--- config.mk ---
export PLATFORM = ihp-sg13g2
export DESIGN_NAME = button_pulse_gen
export DESIGN_NICKNAME = d
export VERILOG_FILES = /design/src/rtl/button_pulse_gen_pkg.sv /design/src/rtl/sync_chain.sv /design/src/rtl/button_pulse_gen.sv
export SDC_FILE = /design/constraint.sdc
export NUM_CORES = 1
export LEC_CHECK = 0
export BUFFER_PORTS_ARGS = -buffer_cell sg13g2_buf_2
export CAP_MARGIN = 20
export CELL_PAD_IN_SITES_DETAIL_PLACEMENT = 1
export CELL_PAD_IN_SITES_GLOBAL_PLACEMENT = 1
export CORE_AREA = 30 30 133 136
export CTS_CLUSTER_DIAMETER = 150
export CTS_CLUSTER_SIZE = 5
export DETAILED_ROUTE_END_ITERATION = 8
export DIE_AREA = 0 0 163 166
export MAX_ROUTING_LAYER = Metal4
export PLACE_DENSITY_LB_ADDON = 0.1
export RECOVER_POWER = 100
export SETUP_SLACK_MARGIN = 0.02
export SLEW_MARGIN = 10
export SYNTH_ARGS = -nofsm -noshare
export SYNTH_HDL_FRONTEND = slang
export SYNTH_SLANG_ARGS = --single-unit
--- constraint.sdc ---
create_clock -name clk -period 1.5 [get_ports clk]
set_input_delay 0.075 -clock clk [delete_from_list [all_inputs] [get_ports clk]]
set_output_delay 0.075 -clock clk [all_outputs]
set_load 0.1 [all_outputs]
--- src/rtl/button_pulse_gen_pkg.sv ---
// rtl/button_pulse_gen_pkg.sv - shared state encodings and default timing for the button conditioner
package button_pulse_gen_pkg;

  // 2'd3 is unused; the FSM recovers from it to S_IDLE
  typedef enum logic [1:0] {
    S_IDLE   = 2'd0,
    S_HELD   = 2'd1,
    S_REPEAT = 2'd2
  } state_t;

  // Defaults for the 5 MHz divided clock
  localparam int DEF_SYNC_STAGES     = 2;
  localparam int DEF_DEBOUNCE_CYCLES = 250000;
  localparam int DEF_HOLD_CYCLES     = 2500000;
  localparam int DEF_REPEAT_CYCLES   = 1000000;
  localparam int DEF_REPEAT_EN       = 1;

  function automatic int max_int(input int a, input int b);
    return (a > b) ? a : b;
  endfunction

endpackage

--- src/rtl/sync_chain.sv ---
// rtl/sync_chain.sv - N-stage flop synchronizer with synchronous reset
module sync_chain #(
  parameter int STAGES = 2
) (
  input  logic clk,
  input  logic reset,
  input  logic d,
  output logic q
);

  logic [STAGES-1:0] ff;

  always_ff @(posedge clk) begin
    if (reset) begin
      ff <= '0;
    end else begin
      ff <= {ff[STAGES-2:0], d};
    end
  end

  assign q = ff[STAGES-1];

endmodule

--- src/rtl/button_pulse_gen.sv ---
// rtl/button_pulse_gen.sv - synchronize, debounce and pulse a pushbutton, with optional auto-repeat
module button_pulse_gen
  import button_pulse_gen_pkg::*;
#(
  parameter int SYNC_STAGES     = DEF_SYNC_STAGES,
  parameter int DEBOUNCE_CYCLES = DEF_DEBOUNCE_CYCLES,
  parameter int HOLD_CYCLES     = DEF_HOLD_CYCLES,
  parameter int REPEAT_CYCLES   = DEF_REPEAT_CYCLES,
  parameter int REPEAT_EN       = DEF_REPEAT_EN
) (
  input  logic clk,
  input  logic reset,
  input  logic button_in,
  output logic button_level,
  output logic press_pulse,
  output logic release_pulse,
  output logic repeat_active
);

  localparam int DB_W = $clog2(DEBOUNCE_CYCLES + 1);
  localparam int TM_W = $clog2(max_int(HOLD_CYCLES, REPEAT_CYCLES) + 1);
  localparam logic [DB_W-1:0] DB_LAST   = DB_W'(DEBOUNCE_CYCLES - 1);
  localparam logic [TM_W-1:0] HOLD_LAST = TM_W'(HOLD_CYCLES - 1);
  localparam logic [TM_W-1:0] REP_LAST  = TM_W'(REPEAT_CYCLES - 1);

  logic            btn_s;
  logic [DB_W-1:0] db_cnt;
  logic            differs;
  logic            db_done;
  logic            rise;
  logic            fall;

  state_t          state_q, state_d;
  logic [TM_W-1:0] timer_q, timer_d;
  logic            press_d;
  logic            release_d;

  sync_chain #(.STAGES(SYNC_STAGES)) u_sync (
    .clk   (clk),
    .reset (reset),
    .d     (button_in),
    .q     (btn_s)
  );

  assign differs = (btn_s != button_level);
  assign db_done = differs && (db_cnt == DB_LAST);
  assign rise    = db_done && btn_s;
  assign fall    = db_done && !btn_s;

  // Any sample matching the current level restarts the stability count
  always_ff @(posedge clk) begin
    if (reset) begin
      button_level <= 1'b0;
      db_cnt       <= '0;
    end else if (!differs) begin
      db_cnt <= '0;
    end else if (db_done) begin
      button_level <= btn_s;
      db_cnt       <= '0;
    end else begin
      db_cnt <= db_cnt + 1'b1;
    end
  end

  always_comb begin
    state_d   = state_q;
    timer_d   = timer_q;
    press_d   = 1'b0;
    release_d = 1'b0;
    case (state_q)
      S_IDLE: begin
        if (rise) begin
          press_d = 1'b1;
          timer_d = '0;
          state_d = S_HELD;
        end
      end
      S_HELD: begin
        if (fall) begin
          release_d = 1'b1;
          timer_d   = '0;
          state_d   = S_IDLE;
        end else if (REPEAT_EN != 0) begin
          if (timer_q == HOLD_LAST) begin
            press_d = 1'b1;
            timer_d = '0;
            state_d = S_REPEAT;
          end else begin
            timer_d = timer_q + 1'b1;
          end
        end
      end
      S_REPEAT: begin
        // Release takes priority over a coinciding repeat expiry
        if (fall) begin
          release_d = 1'b1;
          timer_d   = '0;
          state_d   = S_IDLE;
        end else if (timer_q == REP_LAST) begin
          press_d = 1'b1;
          timer_d = '0;
        end else begin
          timer_d = timer_q + 1'b1;
        end
      end
      default: begin
        timer_d = '0;
        state_d = S_IDLE;
      end
    endcase
  end

  always_ff @(posedge clk) begin
    if (reset) begin
      state_q       <= S_IDLE;
      timer_q       <= '0;
      press_pulse   <= 1'b0;
      release_pulse <= 1'b0;
      repeat_active <= 1'b0;
    end else begin
      state_q       <= state_d;
      timer_q       <= timer_d;
      press_pulse   <= press_d;
      release_pulse <= release_d;
      repeat_active <= (state_d == S_REPEAT);
    end
  end

endmodule

==> results of run 1 <==
-- worst min-delay path by stage --
stage                         to  slack [ns]       from
floorplan           u_sync.ff[0]        0.17  button_in
global route           db_cnt[3]        0.07      reset
CTS                    db_cnt[3]        0.07      reset
detailed placement  u_sync.ff[0]        0.24  button_in
global placement    u_sync.ff[0]        0.23  button_in
finish                 db_cnt[3]        0.08      reset
-- layer usage --
layer,wire length [um],global-route usage,vias to the layer above
Metal4,82,0,0
Metal1,-,-,1092
Metal3,3236,0.06391,16
Metal5,0,-,-
Metal2,4183,0.1001,892
-- power breakdown --
| group | switching [mW] | total, mW | internal, mW |
|---|---|---|---|
| clock network | 0.281 | 0.504 | 0.223 |
| registers | 0.00138 | 1.69 | 1.69 |
| logic | 0.0296 | 0.0454 | 0.0157 |
-- registers in the layout, summed over array words and instances (netlist names) --
signal,cells
release_pulse,1
timer_q,22
db_cnt,18
u_sync.ff,2
button_level,1
press_pulse,1
state_q,1
repeat_active,1
-- cell families after synthesis --
logic type,share of synthesized area
other,0.001574
and+or+nand+nor,0.2959
xor gates and xnor gates,0.1165
buffers and inverters,0.03896
DFF,0.4994
AOI/OAI and AO/OA,0.04761
-- Yosys cell counts (7+ instances only) --
| cell type | number |
|---|---|
| a21oi_1 | 10 |
| and2_1 | 7 |
| and4_1 | 7 |
| dfrbpq_1 | 47 |
| nand2_1 | 16 |
| nand3_1 | 13 |
| nand4_1 | 13 |
| nor2_1 | 45 |
| nor2b_1 | 13 |
| nor3_1 | 9 |
| nor4_1 | 7 |
| o21ai_1 | 7 |
| xnor2_1 | 14 |
| xor2_1 | 23 |
-- worst reg2reg max path: stages, from the launching register on --
cell and delay [ns]:
dfrbpq_1 0.20, and4_1 0.22, and4_1 0.23, and4_1 0.26
nand4_1 0.16, xor2_1 0.13, nor2_2 0.06
-- cell type report --
| class | count | area share |
|---|---|---|
| clock buffer | 9 | 0.02460 |
| clock inverter | 1 | 0.001025 |
| inverter | 5 | 0.005125 |
| multi-input combinational | 209 | 0.4055 |
| sequential | 47 | 0.4335 |
| tie | 47 | 0.06423 |
| timing repair buffer | 41 | 0.06594 |
-- stage by stage --
step | power [mW] | area, um^2
floorplan | 1.744 | 4944
global placement | 1.757 | 5106
detailed placement | 1.756 | 5106
CTS | 2.258 | 5258
global route | 2.304 | 5311
finish | 2.242 | 5311
-- what timing repair did --
item | in CTS | in global routing
endpoints found under the hold margin | 1 | 0
hold buffers | 1 | 0
setup endpoints to repair | 0 | 27
setup buffers | 0 | 1
resized for setup | 0 | 5
==> flow_summary.ini, run 1 <==
[worst_setup_path]
required_ns = 1.61
cp_num_buf_inv = 0
start_kind = flop
ff2ff_path_depth = 6
crit_start = db_cnt[3]
r2r-end = db_cnt[17]
r2r-start = db_cnt[3]
crit_path_end = db_cnt[17]
reg2reg_slack_ns = 0.12
cpPeakStageDelay_ns = 0.26
path_depth = 6
path_common_cell = and4_1
cp.arrival_ns = 1.49
crit_path_max_fanout = 6
crit_family = simple AND/OR/NAND/NOR gates
critical_path_class = reg2reg
cp_cell_sequence = and4_1, and4_1, and4_1, nand4_1, xor2_1, nor2_2
cp_slowest_cell = and4_1
worst_setup_path_end_kind = flop

[place]
gp_congestion = 0.5707
port_buffers = 6
pre_cts_ws_ns = 0.09735
placedCellCount = 347
dp_hpwl_um = 5787

[floorplanning]
start_util = 0.4398
core_um2 = 10480
die_area_um2 = 27060
rows = 27
ios = 7
die_y_um = 166
die_w_um = 163
n_tap_cell = 0

[global_routing]
grt_pass1_vias = 2191
grt_overflow_total = 0
grtUsageTotal = 0.05538
grt_max_degree = 9
antenna_found_initial = 0
grt_pass1_wl_um = 12740

[sta]
grt_setup_unrepaired = no
timing.hold.ws_ns = 0.07536
finClkSkew_ns = 0.009925
slew_violations = 0
setup_viol = 0
report.final.hold_viol_count = 0
fin_crit_ns = 1.380
drv_fanout = 0
timing.fmax_ghz = 0.7244
relSlewSlack = 0.8296
setup_slack_ns = 0.1195
setup_tns_ns = 0
worst_pin_slew_ns = 0.4273
period_share = 0.9203

[clocking]
cts_sinks = 47
htree_levels = 3
clock_latency_ns = 0.24
cts_inserted_buffers = 9
clk_pin_slew_worst_paths_ns = 0.05
clockRootBuffer = buf_4
cts_tree = built
cts_buffer_depth = 2

[final_layout]
stdcell_count = 359
area.growth.synth_to_final_pct = 15.19
nets = 363
n_fill_cell = 754
multi_input_area_um2 = 2154
layout_common_cells = dfrbpq_1, tiehi, nor2_1, buf_1, xor2_1
diodes = 0
fin_util = 0.5066
regArea_um2 = 2302
drive_above_1_share = 0.06685

[route]
drc = 0
drt-pass1-iter-count = 4
vias_per_cell = 5.571
drt-total-wl_um = 7502
num_vias = 2000
first_iter_violations = 68
drtAntennaViolNets = 0
wire_per_inst_um = 20.90

[job]
maxCapViolations = 0

[synth]
synth_cell_types = 29
dominantRegCellSynth = dfrbpq_1
synth_top_area_share = 0.4994
synthTopCellsByArea = dfrbpq_1, xor2_1, nor2_1, xnor2_1, nand4_1
ys_ff_latch = 47
syn_inst = 275
synth_top_cell_by_area = dfrbpq_1
syn_area_um2 = 4610
yosysSeqAreaShare = 0.4994
yosys_warnings = 1
synth_area_per_cell_um2 = 16.77

[pwr]
leakage_nw = 300.9
ir_worst_vdd_v = 0.004193
p_per_area_nw_per_um2 = 422.2

[run_status]
outcome = complete, no violations

[hold_path]
min_path_cells = 3
hold_path_class = in2reg
(Power assumes the default switching activity.)
==> run 2: changes to the inputs <==
==> constraint.sdc (replaced) <==
create_clock -name clk -period 1.3 [get_ports clk]
set_input_delay 0.065 -clock clk [delete_from_list [all_inputs] [get_ports clk]]
set_output_delay 0.065 -clock clk [all_outputs]
set_load 0.1 [all_outputs]
==> run 2 against run 1 <==
  * The run now ends with negative setup slack unresolved
  * Count of clock-buffer cells in the layout increased by 6
  * Global-route usage increased by 0.36 points
  * Non-clock buffer count increased by 55
  * Die area unchanged
  * Clock skew increased by 0.0027 ns
  * Critical path depth increased by 2
  * Routed wire length increased by 17%
  * Cell area increased by 13%
  * Sequential power increased by 15%
  * Highest routed layer unchanged
==> flow_summary.ini, run 2 (synthesis gave the netlist of run 1 again) <==
[run_status]
outcome = finished, violations left
violations = negative setup slack

[global_routing]
grt_overflow_total = 0
use_metal2 = 0.1105
grtUsagemetal4 = 0
globalRoutemetal3Util = 0.06508
grt_max_degree = 9
antenna_found_initial = 0
grtUsageTotal = 0.05902
grt_pass1_wl_um = 13450
busiest_layer = Metal2
grt_pass1_vias = 2272

[sta]
slew_violations = 0
period_share = 1.014
grt_setup_unrepaired = yes
setup_slack_ns = -0.01829
timing.fmax_ghz = 0.7586
setup_viol = 1
relSlewSlack = 0.8308
finClkSkew_ns = 0.01260
report.final.hold_viol_count = 0
worst_pin_slew_ns = 0.4242
drv_fanout = 0
fin_crit_ns = 1.318

[route]
drc = 0
num_vias = 2195
drtAntennaViolNets = 0
first_iter_violations = 111
drt-pass1-iter-count = 4
wire_per_inst_um = 20.94
drt-total-wl_um = 8794
vias_per_cell = 5.226

[worst_setup_path]
ff2ff_path_depth = 8
start_kind = flop
critical_path_class = reg2reg
cp.arrival_ns = 1.44
crit_path_max_fanout = 6
worst_setup_path_end_kind = flop
required_ns = 1.42
reg2reg_slack_ns = -0.02
r2r-end = timer_q[14]
r2r-start = db_cnt[11]

[clocking]
clock_latency_ns = 0.24
clockRootBuffer = buf_4
clk_pin_slew_worst_paths_ns = 0.06
cts_sinks = 47
htree_levels = 3
cts_buffer_depth = 2
cts_inserted_buffers = 9
cts_tree = built

[place]
dp_hpwl_um = 6276
gp_congestion = 0.5759
placedCellCount = 383
post_dp_cell_area_um2 = 5394
pre_cts_ws_ns = -0.06180
port_buffers = 6

[pwr]
p_per_area_nw_per_um2 = 443.7
power_mw = 2.663
ir_worst_vdd_v = 0.003637
leakage_nw = 261.0

[hold_path]
hold_start = u_sync.ff[0]
hold_path_end = u_sync.ff[1]
hold_path_class = reg2reg
min_path_cells = 1

[final_layout]
final_area_um2 = 6002
largest_register = timer_q
drive_above_1_share = 0.1762
multi_input_area_um2 = 2319
diodes = 0
area.growth.synth_to_final_pct = 30.19
top_regs = timer_q: 22 flops, db_cnt: 18 flops, u_sync.ff: 2 flops
nets = 418
largest_reg_flops = 22
stdcell_count = 420
layout_common_cells = buf_1, tiehi, dfrbpq_1, nor2_1, xor2_1
regArea_um2 = 2319
final_common_cell = buf_1
n_fill_cell = 733

[job]
maxCapViolations = 0

[floorplanning]
start_util = 0.4398
n_tap_cell = 0
die_area_um2 = 27060
ios = 7
rows = 27
die_w_um = 163
die_y_um = 166
core_um2 = 10480
run 2: cell count changes in the layout (fill, tap and decap cells not counted), moves of 6 or more:
cell      delta
buf_1       +50
buf_2        +6
dfrbpq_1     -9
dfrbpq_2     +9
nor2_1       -8
nor2_2       +8
nor3_1       -9
nor3_2       +9
run 2: worst max path at each step:
stage / startpoint / endpoint
5_1_grt: timer_q[9] / timer_q[16]
3_3_place_gp: timer_q[11] / timer_q[6]
2_1_floorplan: repeat_active / timer_q[4]
6_report: db_cnt[11] / timer_q[14]
3_5_place_dp: timer_q[11] / timer_q[9]
4_1_cts: db_cnt[5] / timer_q[12]
run 2: final cells by class:
cell class,count,area share
Inverter,5,0.004534
Clock inverter,1,0.0009069
Multi-Input combinational cell,209,0.3863
Timing Repair Buffer,96,0.1360
Sequential cell,47,0.3863
Tie cell,47,0.05683
Clock buffer,15,0.02902
run 2: worst max-delay path: stages, from the launching register on:
cell and delay (ns):
dfrbpq_2 0.20, nor4_2 0.16, buf_1 0.10, and4_1 0.15
a21oi_2 0.13, buf_2 0.12, nor4_2 0.12, xnor2_1 0.16
nor2_1 0.05
run 2: power by group:
group	internal [mW]	total, mW	switching, mW
clock	0.309	0.650	0.341
sequential	1.95	1.95	0.000803
combinational	0.0215	0.0604	0.0388
run 2: metrics by stage:
stage | util | setup TNS, ns | hold WS (ns)
global route | 0.5725 | -0.4443 | 0.2995
CTS | 0.5479 | 0 | 0.2883
global placement | 0.5145 | -0.6339 | 0.2216
finish | 0.5725 | -0.01829 | 0.2790
floorplan | - | 0 | 0.1551
detailed placement | 0.5145 | -0.5394 | 0.2239
run 2: metal layers:
metal | part of all wire | up-vias | wire length (um)
Metal1 | - | 1208 | -
Metal4 | 0.0084 | 0 | 74
Metal2 | 0.58 | 975 | 5142
Metal3 | 0.41 | 12 | 3577
Metal5 | 0 | - | 0
run 2: timing repair:
item,CTS,global route
setup buffers,6,15
endpoints found under the setup margin,24,28
pin swaps,9,32
gates resized for setup,13,42
hold buffers,2,0
endpoints found under the hold margin,2,0
==> run 3: changes to the inputs <==
--- a/config.mk
+++ b/config.mk
@@ -9,11 +9,11 @@
 export CAP_MARGIN = 20
 export CELL_PAD_IN_SITES_DETAIL_PLACEMENT = 1
 export CELL_PAD_IN_SITES_GLOBAL_PLACEMENT = 1
-export CORE_AREA = 30 30 133 136
+export CORE_AREA = 30 30 119 157
 export CTS_CLUSTER_DIAMETER = 150
 export CTS_CLUSTER_SIZE = 5
 export DETAILED_ROUTE_END_ITERATION = 8
-export DIE_AREA = 0 0 163 166
+export DIE_AREA = 0 0 149 187
 export MAX_ROUTING_LAYER = Metal4
 export PLACE_DENSITY_LB_ADDON = 0.1
 export RECOVER_POWER = 100
@@ -21,4 +21,5 @@
 export SLEW_MARGIN = 10
 export SYNTH_ARGS = -nofsm -noshare
 export SYNTH_HDL_FRONTEND = slang
+export SYNTH_HIERARCHICAL = 1
 export SYNTH_SLANG_ARGS = --single-unit
==> run 3 against run 2 <==
  * The run still ends with negative setup slack unresolved
  * Highest routed layer unchanged
  * Cell area up 2.1%
  * Via count rose by 12%
  * Sequential power hardly changed
  * Power rose by 7.1%
  * Synthesized cell count up 6.9%
  * Combinational power grew to 3.7 times the previous value
  * Clock skew decreased by 0.0045 ns
  * Non-clock buffer count fell by 14
  * Maximum frequency is 1.1% higher
  * Count of clock-buffer cells in the layout is 1 lower
  * Largest power group unchanged
==> flow_summary.ini, run 3 <==
[clocking]
cts_sinks = 47
clockRootBuffer = buf_4
cts_buffer_depth = 2
cts_tree = built
cts_inserted_buffers = 9
clock_latency_ns = 0.24
clk_pin_slew_worst_paths_ns = 0.05
htree_levels = 3

[floorplanning]
rows = 33
core_um2 = 11020
start_util = 0.4356
ios = 7
n_tap_cell = 0
die_w_um = 149
die_area_um2 = 27860
die_y_um = 187

[route]
vias_per_cell = 5.761
wire_per_inst_um = 22.46
drc = 0
drtAntennaViolNets = 0
drt-pass1-iter-count = 4
first_iter_violations = 110
num_vias = 2460
drt-total-wl_um = 9589

[sta]
worst_pin_slew_ns = 0.4296
period_share = 1.003
relSlewSlack = 0.8287
finClkSkew_ns = 0.008098
drv_fanout = 0
timing.fmax_ghz = 0.7667
setup_viol = 1
fin_crit_ns = 1.304
setup_slack_ns = -0.004268
grt_setup_unrepaired = yes
slew_violations = 0
report.final.hold_viol_count = 0

[worst_setup_path]
cp.arrival_ns = 1.41
worst_setup_path_end_kind = flop
start_kind = flop
required_ns = 1.41
crit_path_max_fanout = 6
r2r-start = timer_q[10]
critical_path_class = reg2reg
crit_start = timer_q[10]

[pwr]
power.switching_mw = 0.4800
p_per_area_nw_per_um2 = 465.4
seqPwrFrac = 0.695
p_int_mw = 2.373
p_clk_frac = 0.226
ir_worst_vdd_v = 0.003053
p_comb_frac = 0.079
power_mw = 2.853
switching_share = 0.1682
leakage_nw = 287.2

[final_layout]
largest_reg_flops = 22
final_common_cell = buf_1
n_fill_cell = 765
largest_register = timer_q
nets = 426
fin_util = 0.5565
area.growth.synth_to_final_pct = 27.75
top_regs = timer_q: 22 flops, db_cnt: 18 flops, u_sync/ff: 2 flops
diodes = 0
final_area_um2 = 6131
drive_above_1_share = 0.1733
layout_common_cells = buf_1, tiehi, dfrbpq_1, nor2_1

[synth]
synthTopCellsByArea = dfrbpq_1, or3_1, xnor2_1, o21ai_1, nand4_1
ys_ff_latch = 47
yosys.cell_count.top_type = dfrbpq_1
syn_area_um2 = 4799
syn_inst = 294
synth_cell_types = 33
ys_top_cells_by_count = dfrbpq_1, nor2_1, nand2_1, o21ai_1, or3_1
synth_top_area_share = 0.4798
yosysSeqAreaShare = 0.4798
synth_area_per_cell_um2 = 16.32
yosys_warnings = 4
synth_top_cell_by_area = dfrbpq_1
dominantRegCellSynth = dfrbpq_1

[global_routing]
grt_overflow_total = 0
grt_pass1_wl_um = 15080
grt_max_degree = 9
grtUsageTotal = 0.06607
antenna_found_initial = 0
grt_pass1_vias = 2479

[place]
gp_congestion = 0.5662
dp_hpwl_um = 6927
post_dp_cell_area_um2 = 5507
port_buffers = 6

[job]
maxCapViolations = 0

[hold_path]
hold_start = u_sync/ff[0]
hold_path_class = reg2reg

[run_status]
outcome = finished, violations left
violations = negative setup slack
-- run 3: repair_timing --
action | CTS | global route
setup buffers | 12 | 11
hold endpoints to repair | 3 | 0
hold buffers | 3 | 0
setup endpoints to repair | 40 | 38
gates resized for setup | 7 | 52
pin swaps | 14 | 30
-- run 3: cell families (layout without fill, tap and decap cells) --
family	after synthesis	after routing	share of synthesized area
flip-flops	47	47	0.4798
AO/OA/AOI/OAI	50	50	0.1043
other	2	47	0.003025
multiplexers	2	2	0.007562
buffers and inverters	20	108	0.02798
AND/OR/NAND/NOR	154	154	0.3199
XOR/XNOR	19	19	0.05747
-- run 3: layer usage --
layer / global-route usage / share of wire / up-vias / wire length (um)
Metal4: 0.0004943 / 0.033 / 0 / 312
Metal2: 0.1450 / 0.64 / 1102 / 6161
Metal3: 0.05575 / 0.32 / 53 / 3115
Metal5: - / 0 / - / 0
Metal1: - / - / 1305 / -
-- run 3: area by class of cell --
type                       count  area [um^2]  share of cell area
multi-input combinational    225         2473              0.4034
tie                           47        341.1             0.05564
sequential                    47         2322              0.3788
clock buffer                  14        166.9             0.02723
inverter                      11        59.88            0.009766
timing repair buffer          82        762.0              0.1243
clock inverter                 1        5.443           0.0008878
-- run 3: stage by stage --
| stage | TNS [ns] | instances | hold WS, ns | worst slack (ns) |
|---|---|---|---|---|
| 2_1_floorplan | 0 | 339 | 0.1177 | 0.01080 |
| 3_3_place_gp | -1.036 | 386 | 0.2215 | -0.06879 |
| 3_5_place_dp | -1.436 | 386 | 0.2230 | -0.07890 |
| 4_1_cts | -0.02324 | 416 | 0.2670 | -0.01788 |
| 5_1_grt | -1.673 | 427 | 0.2823 | -0.1215 |
| 6_report | -0.004268 | 427 | 0.2654 | -0.004268 |
-- run 3: path summary, 6_finish.rpt --
check | to | slack (ns) | depth (start not counted)
hold / removal | u_sync/ff[1] | 0.27 | 1
setup / recovery | timer_q[18] | -0.004 | 8
hold reg to reg | u_sync/ff[1] | 0.27 | 1
setup reg to reg | timer_q[18] | -0.004 | 8
-- run 3: power groups by stage --
stage	combinational, mW	sequential (mW)	clock [mW]
CTS	0.172	1.98	0.673
floorplan	0.102	2.02	0
finish	0.225	1.98	0.645
global placement	0.157	2.01	0
detailed placement	0.162	2.01	0
global route	0.245	1.98	0.728
-- run 3: critical path: stages (launching register included) --
cell	delay (ns)
dfrbpq_2	0.20
nand4_1	0.15
buf_2	0.12
nor4_2	0.14
buf_2	0.16
buf_2	0.09
nand3_1	0.10
or3_1	0.15
a22oi_1	0.07
